`config.mk`:
```
export PLATFORM = asap7
export DESIGN_NAME = delay_line_ctrl
export DESIGN_NICKNAME = d
export VERILOG_FILES = /design/src/rtl/delay_line_pkg.sv /design/src/rtl/delay_line_addr_gen.sv /design/src/rtl/delay_line_ctrl.sv
export SDC_FILE = /design/constraint.sdc
export NUM_CORES = 1
export LEC_CHECK = 0
export ABC_AREA = 1
export ABC_CLOCK_PERIOD_IN_PS = 220
export BUFFER_PORTS_ARGS = -buffer_cell BUFx2_ASAP7_75t_R
export CAP_MARGIN = 5
export CORE_ASPECT_RATIO = 1.2
export CORE_MARGIN = 1
export CORE_UTILIZATION = 48
export CORNER = BC
export CTS_CLUSTER_SIZE = 30
export DETAILED_ROUTE_END_ITERATION = 8
export GPL_TIMING_DRIVEN = 0
export HOLD_SLACK_MARGIN = 5.0
export PLACE_DENSITY = 0.9
export SYNTH_ARGS = -nofsm -noshare
export SYNTH_HDL_FRONTEND = slang
export SYNTH_HIERARCHICAL = 1
export SYNTH_MINIMUM_KEEP_SIZE = 0
export SYNTH_SLANG_ARGS = --single-unit
export TNS_END_PERCENT = 30
```
`constraint.sdc`:
```
# times in ps, capacitances in fF
create_clock -name clk -period 220 [get_ports clk]
set_clock_uncertainty 20 [all_clocks]
set_input_delay 22 -clock clk [delete_from_list [all_inputs] [get_ports clk]]
set_output_delay 22 -clock clk [all_outputs]
set_load 5 [all_outputs]
```
`src/rtl/delay_line_pkg.sv`:
```
`default_nettype none
// ============================================================================
// Module      : delay_line_pkg
// Description : Shared state encoding, default widths and the length-legality
//               helper for the block-RAM delay-line controller.
// Revision    : 1.0 - initial release
// ============================================================================
package delay_line_pkg;

    localparam int c_default_data_width = 25;
    localparam int c_default_addr_width = 9;

    localparam logic [1:0] c_st_idle = 2'd0;
    localparam logic [1:0] c_st_fill = 2'd1;
    localparam logic [1:0] c_st_run  = 2'd2;

    function automatic logic len_is_legal(input logic [31:0] len, input logic [31:0] max_len);
        return (len != 32'd0) && (len <= max_len);
    endfunction

endpackage
`default_nettype wire

```
`src/rtl/delay_line_addr_gen.sv`:
```
`default_nettype none
// ============================================================================
// Module      : delay_line_addr_gen
// Description : Ring write pointer and the delayed read address derived from
//               it; both wrap naturally at 2^ADDR_WIDTH.
// Revision    : 1.0 - initial release
// ============================================================================
module delay_line_addr_gen #(
    parameter int ADDR_WIDTH = 9
) (
    input  logic                  clk,
    input  logic                  rst_n,
    input  logic                  advance,
    input  logic [ADDR_WIDTH-1:0] len_q,
    output logic [ADDR_WIDTH-1:0] wr_addr,
    output logic [ADDR_WIDTH-1:0] rd_addr
);

    logic [ADDR_WIDTH-1:0] r_wp;

    always_ff @(posedge clk or negedge rst_n) begin
        if (!rst_n) begin
            r_wp <= '0;
        end else if (advance) begin
            r_wp <= r_wp + ADDR_WIDTH'(1);
        end
    end

    assign wr_addr = r_wp;
    // Modular subtraction lands on the slot written len_q accepted samples ago.
    assign rd_addr = r_wp - len_q;

endmodule
`default_nettype wire

```
`src/rtl/delay_line_ctrl.sv`:
```
`default_nettype none
// ============================================================================
// Module      : delay_line_ctrl
// Description : Sequencing controller turning an external 1-cycle-latency
//               dual-port RAM into a programmable streaming sample delay.
// Revision    : 1.0 - initial release
// ============================================================================
module delay_line_ctrl
    import delay_line_pkg::*;
#(
    parameter int DATA_WIDTH = c_default_data_width,
    parameter int ADDR_WIDTH = c_default_addr_width,
    parameter int MAX_LEN    = 511
) (
    input  logic                  clk,
    input  logic                  rst_n,
    input  logic [ADDR_WIDTH:0]   len_i,
    input  logic                  len_load,
    input  logic [DATA_WIDTH-1:0] di,
    input  logic                  di_valid,
    output logic                  ready_o,
    output logic [DATA_WIDTH-1:0] data_o,
    output logic                  data_valid_o,
    output logic                  cfg_err_o,
    output logic                  busy_o,
    output logic [ADDR_WIDTH-1:0] ram_wraddr,
    output logic                  ram_we,
    output logic [DATA_WIDTH-1:0] ram_wdata,
    output logic [ADDR_WIDTH-1:0] ram_rdaddr,
    output logic                  ram_re,
    input  logic [DATA_WIDTH-1:0] ram_rdata
);

    if (MAX_LEN > (1 << ADDR_WIDTH) - 1) begin : g_max_len_check
        $error("MAX_LEN must not exceed 2^ADDR_WIDTH-1");
    end

    logic [1:0]            r_state;
    logic [ADDR_WIDTH:0]   r_len_q;
    logic [ADDR_WIDTH:0]   r_fill_cnt;
    logic                  r_valid;
    logic                  r_cfg_err;
    logic [DATA_WIDTH-1:0] r_data_q;

    logic w_len_legal;
    logic w_load_ok;
    logic w_load_bad;
    logic w_active;
    logic w_accept;
    logic w_fill_done;

    assign w_len_legal = len_is_legal(32'(len_i), 32'(MAX_LEN));
    assign w_load_ok   = len_load & w_len_legal;
    assign w_load_bad  = len_load & ~w_len_legal;
    assign w_active    = (r_state == c_st_fill) || (r_state == c_st_run);
    assign w_fill_done = (r_state == c_st_fill) && (r_fill_cnt == r_len_q);

    // A legal reload owns the cycle, so no sample slips in under the old length.
    assign ready_o  = w_active & ~w_load_ok;
    assign w_accept = di_valid & ready_o;
    assign busy_o   = (r_state == c_st_fill);

    assign ram_we    = w_accept;
    assign ram_wdata = di;
    assign ram_re    = w_accept & ((r_state == c_st_run) | w_fill_done);

    delay_line_addr_gen #(
        .ADDR_WIDTH (ADDR_WIDTH)
    ) u_addr_gen (
        .clk     (clk),
        .rst_n   (rst_n),
        .advance (w_accept),
        .len_q   (r_len_q[ADDR_WIDTH-1:0]),
        .wr_addr (ram_wraddr),
        .rd_addr (ram_rdaddr)
    );

    always_ff @(posedge clk or negedge rst_n) begin
        if (!rst_n) begin
            r_state    <= c_st_idle;
            r_len_q    <= '0;
            r_fill_cnt <= '0;
        end else if (w_load_ok) begin
            r_state    <= c_st_fill;
            r_len_q    <= len_i;
            r_fill_cnt <= '0;
        end else if (w_accept && (r_state == c_st_fill)) begin
            // fill_cnt stops at len_q; the sample that meets it starts reading.
            if (w_fill_done) begin
                r_state <= c_st_run;
            end else begin
                r_fill_cnt <= r_fill_cnt + (ADDR_WIDTH+1)'(1);
            end
        end
    end

    always_ff @(posedge clk or negedge rst_n) begin
        if (!rst_n) begin
            r_valid   <= 1'b0;
            r_cfg_err <= 1'b0;
            r_data_q  <= '0;
        end else begin
            r_valid   <= ram_re;
            r_cfg_err <= w_load_bad;
            if (r_valid) begin
                r_data_q <= ram_rdata;
            end
        end
    end

    assign data_valid_o = r_valid;
    assign cfg_err_o    = r_cfg_err;
    assign data_o       = r_valid ? ram_rdata : r_data_q;

endmodule
`default_nettype wire
```
; Word level (Yosys, flattened, before mapping)
; Index checks and enable logic that the tools add are counted.
; Widths: inputs -> output; s select.
[word_totals]
input_bits = 64
output_inout_bits = 74
wordCells = 39
register_bits = 58
[op_classes]
bitwise = 8
order_cmp = 1
addsub = 3
reduce_logical = 9
n_mux = 7
eq_ne = 4
[ops]
columns = operator, count
row1 = $mux 10, 3
row2 = $mux 25, 1
row3 = $add 10x1->10 const B, 1
row4 = $eq 10x10->1, 1
row5 = $le 10x9->1 const B, 1
row6 = $reduce_bool 10->1, 1
row7 = $add 9x1->9 const B, 1
row8 = $sub 9x9->9, 1
row9 = $mux 2, 3
row10 = $and 1x1->1, 5
row11 = $reduce_and 2->1, 2
row12 = $reduce_bool 2->1, 2
row13 = $logic_and 1x1->1, 3
row14 = $eq 2x1->1 const B, 1
row15 = $eq 2x2->1 const B, 1
row16 = $ne 2x2->1 const B, 1
row17 = $not 1->1, 2
row18 = $logic_or 1x1->1, 1
row19 = $or 1x1->1, 1

; Logic depth before layout (Yosys ltp)
; Gate-level depths: netlist of the first run.
[logic_depth]
ltp_word = 9
mapped_depth = 14
ltp_nobuf = 13

; Hierarchy
; Netlist of the first run, hierarchy kept.
[by_module_without_submodules]
columns = mod, area_each_um2, instances, seq_area_each_um2, cells_each
row1 = delay_line_ctrl, 42.340, 1, 18.575, 306
row2 = delay_line_addr_gen, 12.991, 1, 3.412, 93

; Worst setup path before layout of the first run
; OpenSTA, ideal clock, no wires.
[synth_timing]
path_kind = flip-flop to flip-flop
from = register r_state[1]
to = register u_addr_gen.r_wp[8], in the netlist u_addr_gen/wr_addr[8]
setup_slack_ps = -69.5
setup_ps = 15.2
t_arrival_ps = 254.4
stages_incl_launch_ff = 13
required_ps = 184.8
path_buffers = 0
synth_period_minus_slack_ps = 289.5
cell_sequence = DFFASRHQNx1 -> INVx2 -> NOR2x2 -> INVx1 -> AOI21x1 -> NAND2x1 -> INVx1 -> INVx2 -> NOR3x2 -> NAND3x2 -> NOR3x2 -> NAND3x1 -> XOR2x1
[synth_between]
elab_chain_len = 4
elab_cells_between_ends = 5
classes_between = eq/ne (2) / bitwise (2) / reduce/logical (1)
[synth_rtl]
columns = element, line_no
row1 = "start, declared", delay_line_ctrl.sv:38  ; logic [1:0] r_state;
row2 = "start signal, assigned", delay_line_ctrl.sv:80  ; r_state <= c_st_idle;
row3 = "start signal, assigned", delay_line_ctrl.sv:84  ; r_state <= c_st_fill;
row4 = "start signal, assigned", delay_line_ctrl.sv:90  ; r_state <= c_st_run;
row5 = $eq 2x1->1, --
row6 = via busy_o, delay_line_ctrl.sv:25  ; output logic busy_o,
row7 = $logic_or 1x1->1, delay_line_ctrl.sv:55  ; assign w_active = (r_state == c_st_fill) || (r_state == c_st_run);
row8 = $and 1x1->1, delay_line_ctrl.sv:59  ; assign ready_o = w_active & ~w_load_ok;
row9 = via ready_o, delay_line_ctrl.sv:21  ; output logic ready_o,
row10 = $and 1x1->1, delay_line_ctrl.sv:60  ; assign w_accept = di_valid & ready_o;
row11 = via ram_we, delay_line_ctrl.sv:27  ; output logic ram_we,
row12 = "end signal, assigned", delay_line_addr_gen.sv:25  ; r_wp <= r_wp + ADDR_WIDTH'(1);
row13 = "end, declared", delay_line_addr_gen.sv:19  ; logic [ADDR_WIDTH-1:0] r_wp;
; The timed path passes the listed nets, and every way through them passes these cells.
; A chain may end at the register's enable or synchronous reset.

; Worst setup path in the final report of the first run
[layout_timing]
from = register r_len_q[1]
to = output port ram_re
[layout_between]
elab_chain_len = 4
[layout_rtl]
columns = element, line_no
row1 = "start, declared", delay_line_ctrl.sv:39  ; logic [ADDR_WIDTH:0] r_len_q;
row2 = "start signal, assigned", delay_line_ctrl.sv:85  ; r_len_q <= len_i;
row3 = $eq 10x10->1, delay_line_ctrl.sv:56  ; assign w_fill_done = (r_state == c_st_fill) && (r_fill_cnt == r_len_q);
row4 = $logic_and 1x1->1, delay_line_ctrl.sv:56
row5 = $or 1x1->1, delay_line_ctrl.sv:65  ; assign ram_re = w_accept & ((r_state == c_st_run) | w_fill_done);
row6 = $and 1x1->1, delay_line_ctrl.sv:65
row7 = "end, declared", delay_line_ctrl.sv:30  ; output logic ram_re,
; Every way passes these cells.

==> impl_metrics.json, run 1 <==
{
  "status": "complete, but fails checks",
  "failed_checks": "negative setup slack",
  "drc": 0,
  "startpoint_type": "register",
  "regToRegEndpoint": "u_addr_gen/wr_addr[8]",
  "setup-tns-final_ps": -626.4,
  "rows": 43,
  "crit_path_end_kind": "output port",
  "critPathMaxStageDelay_ps": 52,
  "gp_congestion": 0.5911,
  "setup_slack_ps": -52.51,
  "critPathSlowestCell": "DFFASRHQNx1",
  "finalNetCount": 821,
  "fin_area_um2": 85.47,
  "ys_seq_area_share_pct": 39.74,
  "reg2reg_depth": 11,
  "critPathTopFamily": "flip-flops",
  "synth_top_flop_cell": "DFFASRHQNx1",
  "crit_cells": 7,
  "maxCapViolCount": 0,
  "cp_max_fo": 2,
  "grt_pass1_vias": 4978,
  "async_flop_share_pct": 100.0,
  "synth.avg_cell_area_um2": 0.1387,
  "first_pass_iters": 3,
  "cp-endpoint": "ram_re",
  "cts.sinks": 58,
  "ys_warn_count": 33,
  "crit_arrival_ps": 231,
  "clock_latency_ps": 47,
  "fin_cells": 845,
  "dieArea_um2": 162.4,
  "cp_common_cell": "BUFx3",
  "p_leak_nw": 47.79,
  "syn-instance-count": 399,
  "cp_cell_sequence": "BUFx3 -> XNOR2x2 -> NAND3x1 -> NOR3x1 -> INVx1 -> AOI21x1 -> BUFx3",
  "hold_start": "ram_rdata[0]",
  "drive_gt1_share_pct": 53.75,
  "synth_seq_cells": 58,
  "cts_buffers": 9,
  "maxSlewViolCount": 0,
  "num_vias": 5394,
  "r2r_setup_slack_ps": -29,
  "area_growth_pct": 54.47,
  "drtAntennaViolNets": 0,
  "finalCriticalPeriod_ps": 272.5,
  "ir_worst_vdd_mv": 16.63,
  "critPathRequiredTime_ps": 178,
  "first_iter_violations": 146,
  "dp.cells": 653,
  "die_w_um": 11.80,
  "io_pins": 138,
  "core_area_um2": 113.5,
  "grt_max_degree": 59,
  "cts_tree": "built",
  "diodes": 0,
  "cts_root_buffer": "BUFx4",
  "rsz0062_at_grt": "yes",
  "grt_remaining_overflow": 0,
  "slew_headroom_pct": 39.33,
  "path_class": "reg -> out",
  "fillers": 449,
  "p_per_area_mw_per_mm2": 32710,
  "finalPower_w": 0.002796,
  "drt-vias-per-instance": 6.383,
  "routedWlPerCell_um": 2.134,
  "netlist_area_um2": 55.33,
  "hold_violations": 0,
  "grtUsageTotal_pct": 12.48,
  "worstMarginPinSlew_ps": 194.1,
  "clock_path_buffers": 2,
  "place_area_um2": 68.48,
  "max_freq_ghz": 3.670,
  "grt_pass1_wl_um": 2532,
  "htreeDepth": 3,
  "portBuffers": 112,
  "die_h_um": 13.76,
  "cp_num_buf_inv": 3,
  "crit_path_start": "r_len_q[1]",
  "dp_hpwl_um": 943.4,
  "totalWireLength_um": 1803,
  "setup_viol": 47,
  "rr_startpoint": "r_state[0]",
  "timing.final.crit_share_pct": 123.9,
  "start_util_pct": 48.76,
  "synth.distinct_cells": 34,
  "clk_pin_slew_ps": 17,
  "holdCritPathClass": "in -> reg"
}
## registers in the layout, indices dropped and copies added (netlist names)
register / count
r_data_q: 25
r_state: 2
cfg_err_o: 1
u_addr_gen/wr_addr: 9
data_valid_o: 1
r_fill_cnt: 10
r_len_q: 10
## synth_stat cells (5+ instances only)
| cell type | n | share of area (%) |
|---|---|---|
| NOR2x1 | 72 | 11 |
| INVx2 | 10 | 1.1 |
| INVx1 | 38 | 3.0 |
| NAND2x1 | 30 | 4.7 |
| XOR2x2 | 11 | 3.2 |
| OAI21x1 | 15 | 3.2 |
| AND2x2 | 6 | 0.95 |
| BUFx6f | 5 | 1.3 |
| AOI21x1 | 14 | 3.0 |
| NAND3x1 | 12 | 3.5 |
| DFFASRHQNx1 | 58 | 40 |
| BUFx2 | 32 | 4.2 |
| XNOR2x2 | 9 | 2.6 |
| AO21x1 | 41 | 6.5 |
## stage by stage
stage / setup WS (ps) / hold WS [ps] / util, %
final: -52.51 / 5.836 / 75.32
after global routing: -57.99 / 5.153 / 75.32
after CTS: -43.25 / 5.050 / 72.99
after detailed placement: -60.48 / 16.65 / 60.35
after global placement: -56.23 / 16.66 / 60.35
after floorplan: -56.40 / -14.90 / -
## report_power, final
part	switching (W)	total [W]	internal, W
combinational	0.000950	0.00183	0.000878
sequential	0.000101	0.000624	0.000524
clock	0.000156	0.000343	0.000187
## layout make-up
cell class	count	area [um2]	area share, %
plain buffers	39	3.397	3.975
clock buffers	13	1.633	1.911
clock inverters	1	0.08748	0.1024
inverters	54	2.872	3.361
multi-input cells	246	27.61	32.31
flip-flops and latches	58	21.99	25.72
well taps	86	2.508	2.934
tie cells	58	2.537	2.968
repair buffers	290	22.83	26.71
## kinds of logic (layout without fill, tap and decap cells)
group	count (synthesis)	in the layout	synth area share, %
fa+ha+maj	4	4	1.080
buf+inv	93	397	10.88
simple gates	136	136	25.38
flops	58	58	39.74
other cells	2	58	0.1581
compound gates	78	78	14.44
xor+xnor	28	28	8.327
## routing by layer
metal	vias up	global-route usage [%]	routed length, um
M2	2836	22.52	457
M3	537	27.35	973
M4	168	3.427	199
M7	-	0	7
M1	1847	-	-
M5	4	7.463	165
M6	2	0	0
## worst register-to-register path, stage by stage, from the launching register on
cell and delay, ps:
DFFASRHQNx1 59, NOR2x2 22, INVx2 9, AOI21x1 10, NAND2x1 15, INVx2 10
INVx3 9, NOR3x2 13, NAND3x2 17, NOR3x2 16, NAND3x1 16, XOR2x1 18
## placed cells by master, fill, tap and decap left out, types with 10 or more instances in the layout
| master | instances |
|---|---|
| BUFx2 | 236 |
| NOR2x1 | 72 |
| NAND2x1 | 29 |
| NAND3x1 | 10 |
| INVx1 | 33 |
| BUFx6f | 14 |
| DFFASRHQNx1 | 58 |
| INVx2 | 14 |
| OAI21x1 | 15 |
| XOR2x2 | 11 |
| AO21x1 | 41 |
| BUFx3 | 78 |
| TIEHIx1 | 58 |
| AOI21x1 | 14 |
## worst min path at each step
stage | cells past startpoint | slack (ps) | endpoint
final | 5 | 6 | r_data_q[0]
after global routing | 5 | 5 | r_data_q[5]
after CTS | 5 | 5 | r_data_q[0]
after detailed placement | 2 | 17 | cfg_err_o
after global placement | 2 | 17 | cfg_err_o
after floorplan | 0 | -15 | cfg_err_o
## what timing repair did
action,in CTS,in global routing
setup buffers,35,17
hold endpoints to repair,96,4
cloned,0,2
pin swaps,18,26
gates resized for setup,26,35
setup endpoints to repair,49,53
hold buffers,122,3
Power figures use the tool's default switching activity.
==> run 2: changes to the inputs <==
--- a/config.mk
+++ b/config.mk
@@ -6,18 +6,20 @@
 export NUM_CORES = 1
 export LEC_CHECK = 0
 export ABC_AREA = 1
-export ABC_CLOCK_PERIOD_IN_PS = 220
+export ABC_CLOCK_PERIOD_IN_PS = 265
 export BUFFER_PORTS_ARGS = -buffer_cell BUFx2_ASAP7_75t_R
 export CAP_MARGIN = 5
 export CORE_ASPECT_RATIO = 1.2
 export CORE_MARGIN = 1
-export CORE_UTILIZATION = 48
+export CORE_UTILIZATION = 54
 export CORNER = BC
+export CTS_BUF_LIST = BUFx2_ASAP7_75t_R
 export CTS_CLUSTER_SIZE = 30
 export DETAILED_ROUTE_END_ITERATION = 8
 export GPL_TIMING_DRIVEN = 0
 export HOLD_SLACK_MARGIN = 5.0
-export PLACE_DENSITY = 0.9
+export PLACE_DENSITY = 0.95
+export SLEW_MARGIN = 20
 export SYNTH_ARGS = -nofsm -noshare
 export SYNTH_HDL_FRONTEND = slang
 export SYNTH_HIERARCHICAL = 1
==> constraint.sdc (replaced) <==
# times in ps, capacitances in fF
create_clock -name clk -period 265 [get_ports clk]
set_clock_uncertainty 20 [all_clocks]
set_input_delay 26.5 -clock clk [delete_from_list [all_inputs] [get_ports clk]]
set_output_delay 26.5 -clock clk [all_outputs]
set_load 5 [all_outputs]
==> impl_metrics.json, run 2 (same netlist as run 1, synthesis figures left out) <==
{
  "clock_path_buffers": 2,
  "mostFrequentLayoutCell": "BUFx2",
  "totalWireLength_um": 1531,
  "first_pass_iters": 4,
  "num_vias": 4857,
  "path_class": "reg -> out",
  "grt_max_degree": 59,
  "routedWlPerCell_um": 1.902,
  "dieArea_um2": 147.1,
  "first_iter_violations": 90,
  "crit_path_end_kind": "output port",
  "startpoint_type": "register",
  "place_area_um2": 68.29,
  "cts_root_buffer": "BUFx2",
  "fin_area_um2": 80.54,
  "rows": 40,
  "cts_tree": "built",
  "start_util_pct": 55.81,
  "regMostFlops": "r_data_q",
  "cts_buffers": 9,
  "dp.cells": 647,
  "setup_slack_ps": -5.043,
  "area_growth_pct": 45.56,
  "final_cell_mix": "255 x BUFx2, 72 x NOR2x1, 58 x DFFASRHQNx1, 58 x TIEHIx1, 41 x AO21x1",
  "finalNetCount": 785,
  "die_h_um": 13.09,
  "timing.final.crit_share_pct": 101.9,
  "crit_arrival_ps": 224,
  "io_pins": 138,
  "fillers": 338,
  "max_freq_ghz": 3.703,
  "drive_gt1_share_pct": 51.03,
  "clock_latency_ps": 45,
  "r2r_setup_slack_ps": 0.8,
  "grtUsageTotal_pct": 12.59,
  "drt-vias-per-instance": 6.034,
  "critPathRequiredTime_ps": 219,
  "htreeDepth": 3,
  "status": "complete, but fails checks",
  "cts.sinks": 58,
  "maxCapViolCount": 0,
  "portBuffers": 112,
  "multi_input_area_um2": 27.31,
  "core_area_um2": 99.14,
  "cp_max_fo": 6,
  "slew_headroom_pct": 36.74,
  "largest_register_ffs": 25,
  "ir_worst_vdd_mv": 17.28,
  "holdCritPathClass": "in -> async",
  "die_w_um": 11.24,
  "register_area_um2": 21.99,
  "maxSlewViolCount": 0,
  "gp_congestion": 0.5513,
  "rsz0062_at_grt": "yes",
  "clk_pin_slew_ps": 23,
  "failed_checks": "negative setup slack",
  "p_leak_nw": 43.20,
  "finalCriticalPeriod_ps": 270.0,
  "p_per_area_mw_per_mm2": 26160,
  "worstMarginPinSlew_ps": 202.4,
  "setup_viol": 5,
  "grt_pass1_wl_um": 2322,
  "drc": 0,
  "hold_violations": 0,
  "grt_remaining_overflow": 0,
  "fin_cells": 805,
  "reg.largest.list": "r_data_q: 25 flops, r_fill_cnt: 10 flops, r_len_q: 10 flops",
  "diodes": 0,
  "drtAntennaViolNets": 0,
  "grt_pass1_vias": 4798,
  "dp_hpwl_um": 917.8
}
[run 2: cell count changes in the layout (fill, tap and decap cells not counted), moves of 2 or more]
cell / previous run / this run
BUFx6f: 14 / 7
BUFx12: 2 / 0
INVx2: 14 / 18
BUFx3: 78 / 40
INVx1: 33 / 35
BUFx4: 9 / 0
BUFx4f: 2 / 0
NAND3x2: 3 / 1
NAND3x1: 10 / 12
BUFx2: 236 / 255
[run 2: power breakdown]
group          switching [W]  internal [W]  total, W
clock network       0.000126     0.0000549  0.000181
logic               0.000755      0.000651   0.00141
registers          0.0000871      0.000433  0.000520
total               0.000968       0.00114   0.00211
[run 2: critical path: stages, from the launching register on]
cell and delay [ps]:
DFFASRHQNx1 55, INVx4 13, BUFx3 17, NOR2x1 10, NOR2x1 12, NAND2x1 14
NOR3x1 15, INVx1 11, AOI21x1 9, BUFx3 19
[run 2: final timing paths]
| path | startpoint | to | depth (start not counted) |
|---|---|---|---|
| min reg2reg | u_addr_gen/wr_addr[8] | u_addr_gen/wr_addr[8] | 1 |
| max | r_len_q[6] | ram_re | 9 |
| max reg2reg | r_state[1] | u_addr_gen/wr_addr[8] | 12 |
| max in group asynchronous | rst_n | r_len_q[9] | 2 |
| min in group clk | di_valid | data_valid_o | 5 |
| min | rst_n | r_data_q[5] | 2 |
[run 2: repair_timing]
action,in CTS,in global routing
setup buffers,14,18
resized for setup,5,9
hold buffers,110,0
pin swaps,6,10
endpoints found under the hold margin,87,0
setup endpoints to repair,9,9
gates cloned,0,0
[run 2: layer usage]
metal	vias to the layer above	routed length (um)	GRT usage [%]
M7	-	0	0
M6	0	0	0
M5	0	95	5.720
M4	95	163	3.103
M3	431	857	29.30
M2	2551	416	23.04
M1	1780	-	-
[run 2: cell type report]
type                       instances  area share [%]
buffer                            39           4.019
sequential                        58           27.30
multi-input combinational        246           33.91
inverter                          54           3.512
clock inverter                     7          0.5431
tie                               58           3.150
timing repair buffer             254           23.86
clock buffer                       9          0.8146
tap                               80           2.896
[run 2: through the flow]
stage | TNS, ps | setup WS (ps) | hold slack (ps) | power, W | util, %
floorplan | -35.88 | -14.60 | -10.40 | 0.001453 | -
global placement | -38.94 | -15.62 | 20.79 | 0.001694 | 68.88
detailed placement | -50.83 | -20.20 | 20.99 | 0.001713 | 68.88
CTS | -16.02 | -5.699 | 5.459 | 0.002028 | 79.49
global route | -78.87 | -13.41 | 5.206 | 0.002166 | 81.24
finish | -16.67 | -5.043 | 2.424 | 0.002107 | 81.24
==> run 3: changes to the inputs <==
--- a/config.mk
+++ b/config.mk
@@ -6,8 +6,8 @@
 export NUM_CORES = 1
 export LEC_CHECK = 0
 export ABC_AREA = 1
-export ABC_CLOCK_PERIOD_IN_PS = 265
-export BUFFER_PORTS_ARGS = -buffer_cell BUFx2_ASAP7_75t_R
+export ABC_CLOCK_PERIOD_IN_PS = 290
+export BUFFER_PORTS_ARGS = -buffer_cell BUFx3_ASAP7_75t_R
 export CAP_MARGIN = 5
 export CORE_ASPECT_RATIO = 1.2
 export CORE_MARGIN = 1
==> constraint.sdc (replaced) <==
# times in ps, capacitances in fF
create_clock -name clk -period 290 [get_ports clk]
set_clock_uncertainty 20 [all_clocks]
set_input_delay 29 -clock clk [delete_from_list [all_inputs] [get_ports clk]]
set_output_delay 29 -clock clk [all_outputs]
set_load 5 [all_outputs]
==> impl_metrics.json, run 3 (same netlist as run 1, synthesis figures left out) <==
{
  "p_leak_nw": 43.14,
  "regMostFlops": "r_data_q",
  "clock_latency_ps": 46,
  "clock_path_buffers": 2,
  "dp_hpwl_um": 923.4,
  "finalPower_w": 0.001912,
  "critPathSlowestCell": "DFFASRHQNx1",
  "multi_input_area_um2": 27.24,
  "max_freq_ghz": 3.548,
  "cts_buffers": 9,
  "drive_gt1_share_pct": 48.93,
  "first_iter_violations": 45,
  "cts_root_buffer": "BUFx2",
  "cp_num_buf_inv": 3,
  "routedWlPerCell_um": 1.791,
  "setup-tns-final_ps": 0,
  "maxSlewViolCount": 0,
  "timing.final.crit_share_pct": 97.19,
  "grt_pass1_vias": 4672,
  "status": "completed",
  "holdCritPathClass": "in -> reg",
  "critPathTopFamily": "flip-flops",
  "portBuffers": 112,
  "fin_area_um2": 79.91,
  "htreeDepth": 3,
  "gp_congestion": 0.5506,
  "finalCriticalPeriod_ps": 281.9,
  "clk_pin_slew_ps": 22,
  "grt_remaining_overflow": 0,
  "p_per_area_mw_per_mm2": 23920,
  "area_growth_pct": 44.43,
  "grt_max_degree": 59,
  "rows": 40,
  "cp_cell_sequence": "INVx2 -> XOR2x2 -> INVx3 -> NOR2x1 -> AND2x2 -> AOI21x1 -> XOR2x1 -> BUFx3",
  "maxCapViolCount": 0,
  "dieArea_um2": 147.1,
  "setup_viol": 0,
  "start_util_pct": 55.81,
  "cts.sinks": 58,
  "cts_resized": 0,
  "io_pins": 138,
  "finalNetCount": 764,
  "core_area_um2": 99.14,
  "slew_headroom_pct": 42.95,
  "startpoint_type": "register",
  "register_area_um2": 21.99,
  "rsz0062_at_grt": "yes",
  "first_pass_iters": 4,
  "cp_max_fo": 4,
  "drt-vias-per-instance": 5.962,
  "crit_path_end_kind": "output port",
  "mostFrequentLayoutCell": "BUFx2",
  "crit_arrival_ps": 233,
  "worstMarginPinSlew_ps": 182.5,
  "grt_pass1_wl_um": 2162,
  "die_h_um": 13.09,
  "diodes": 0,
  "hold_violations": 0,
  "totalWireLength_um": 1402,
  "fillers": 352,
  "drtAntennaViolNets": 0,
  "place_area_um2": 69.91,
  "drc": 0,
  "die_w_um": 11.24,
  "cts_tree": "built",
  "final_cell_mix": "153 x BUFx2, 124 x BUFx3, 72 x NOR2x1, 58 x DFFASRHQNx1, 58 x TIEHIx1",
  "ir_worst_vdd_mv": 16.43,
  "largest_register_ffs": 25,
  "critPathRequiredTime_ps": 241,
  "grtUsageTotal_pct": 11.69,
  "num_vias": 4668,
  "path_class": "reg -> out",
  "reg.largest.list": "r_data_q: 25 flops, r_fill_cnt: 10 flops, r_len_q: 10 flops",
  "critPathMaxStageDelay_ps": 59
}
==> run 3: cell types whose count changed in the layout (fill, tap and decap cells not counted) <==
cell    delta
AO22x1     +1
BUFx2    -102
BUFx3     +84
AO22x2     -1
INVx3      -1
BUFx6f     -2
INVx1      +3
AND2x4     -1
AND2x2     +1
INVx2      -4
==> run 3: layout make-up <==
cell class	instances	share of cell area (%)
plain buffers	39	4.050
clock buffers	10	0.9122
clock inverters	5	0.3831
inverters	54	3.485
multi-input cells	246	34.08
flip-flops and latches	58	27.51
well taps	80	2.919
tie cells	58	3.175
repair buffers	233	23.48
==> run 3: tightest hold or removal path, cell delays in order <==
cell	delay, ps
BUFx2	11
BUFx3	12
BUFx2	12
AND2x2	12
BUFx2	12
==> run 3: worst paths after layout <==
check	start	endpoint	slack (ps)	cells past startpoint
min reg2reg	r_state[1]	r_state[1]	25	1
max in group asynchronous	rst_n	r_fill_cnt[7]	194	3
max reg2reg	r_state[1]	u_addr_gen/wr_addr[8]	21	12
min in group asynchronous	rst_n	r_data_q[5]	20	3
max	r_len_q[4]	ram_rdaddr[8]	8	8
min	len_load	cfg_err_o	9	5
==> run 3: report_power, final <==
part	internal, W	total (W)	switching (W)
registers	0.000396	0.000487	0.0000911
logic	0.000603	0.00126	0.000661
clock network	0.0000515	0.000161	0.000109
total	0.00105	0.00191	0.000861
==> run 3: through the flow <==
stage                     std cells  utilization, %  worst slack, ps  hold WS, ps
after floorplan                 455               -           0.4572       -7.904
after global placement          647           70.51            3.997        22.14
after detailed placement        647           70.51           -1.118        22.70
after CTS                       774           79.81            1.795        7.363
after global routing            783           80.60          -0.5990        6.109
final                           783           80.60            8.136        9.111
==> run 3: per-layer routing <==
| metal | track usage [%] | vias to the layer above | wire length (um) |
|---|---|---|---|
| M4 | 3.851 | 83 | 168 |
| M2 | 22.95 | 2459 | 421 |
| M5 | 4.369 | 0 | 75 |
| M1 | - | 1740 | - |
| M3 | 25.89 | 386 | 737 |
| M7 | 0 | - | 0 |
| M6 | 0 | 0 | 0 |
==> run 3: what timing repair did <==
| item | CTS | global route |
|---|---|---|
| endpoints found under the setup margin | 1 | 4 |
| hold buffers | 111 | 0 |
| hold endpoints to repair | 96 | 0 |
| setup buffers | 1 | 9 |
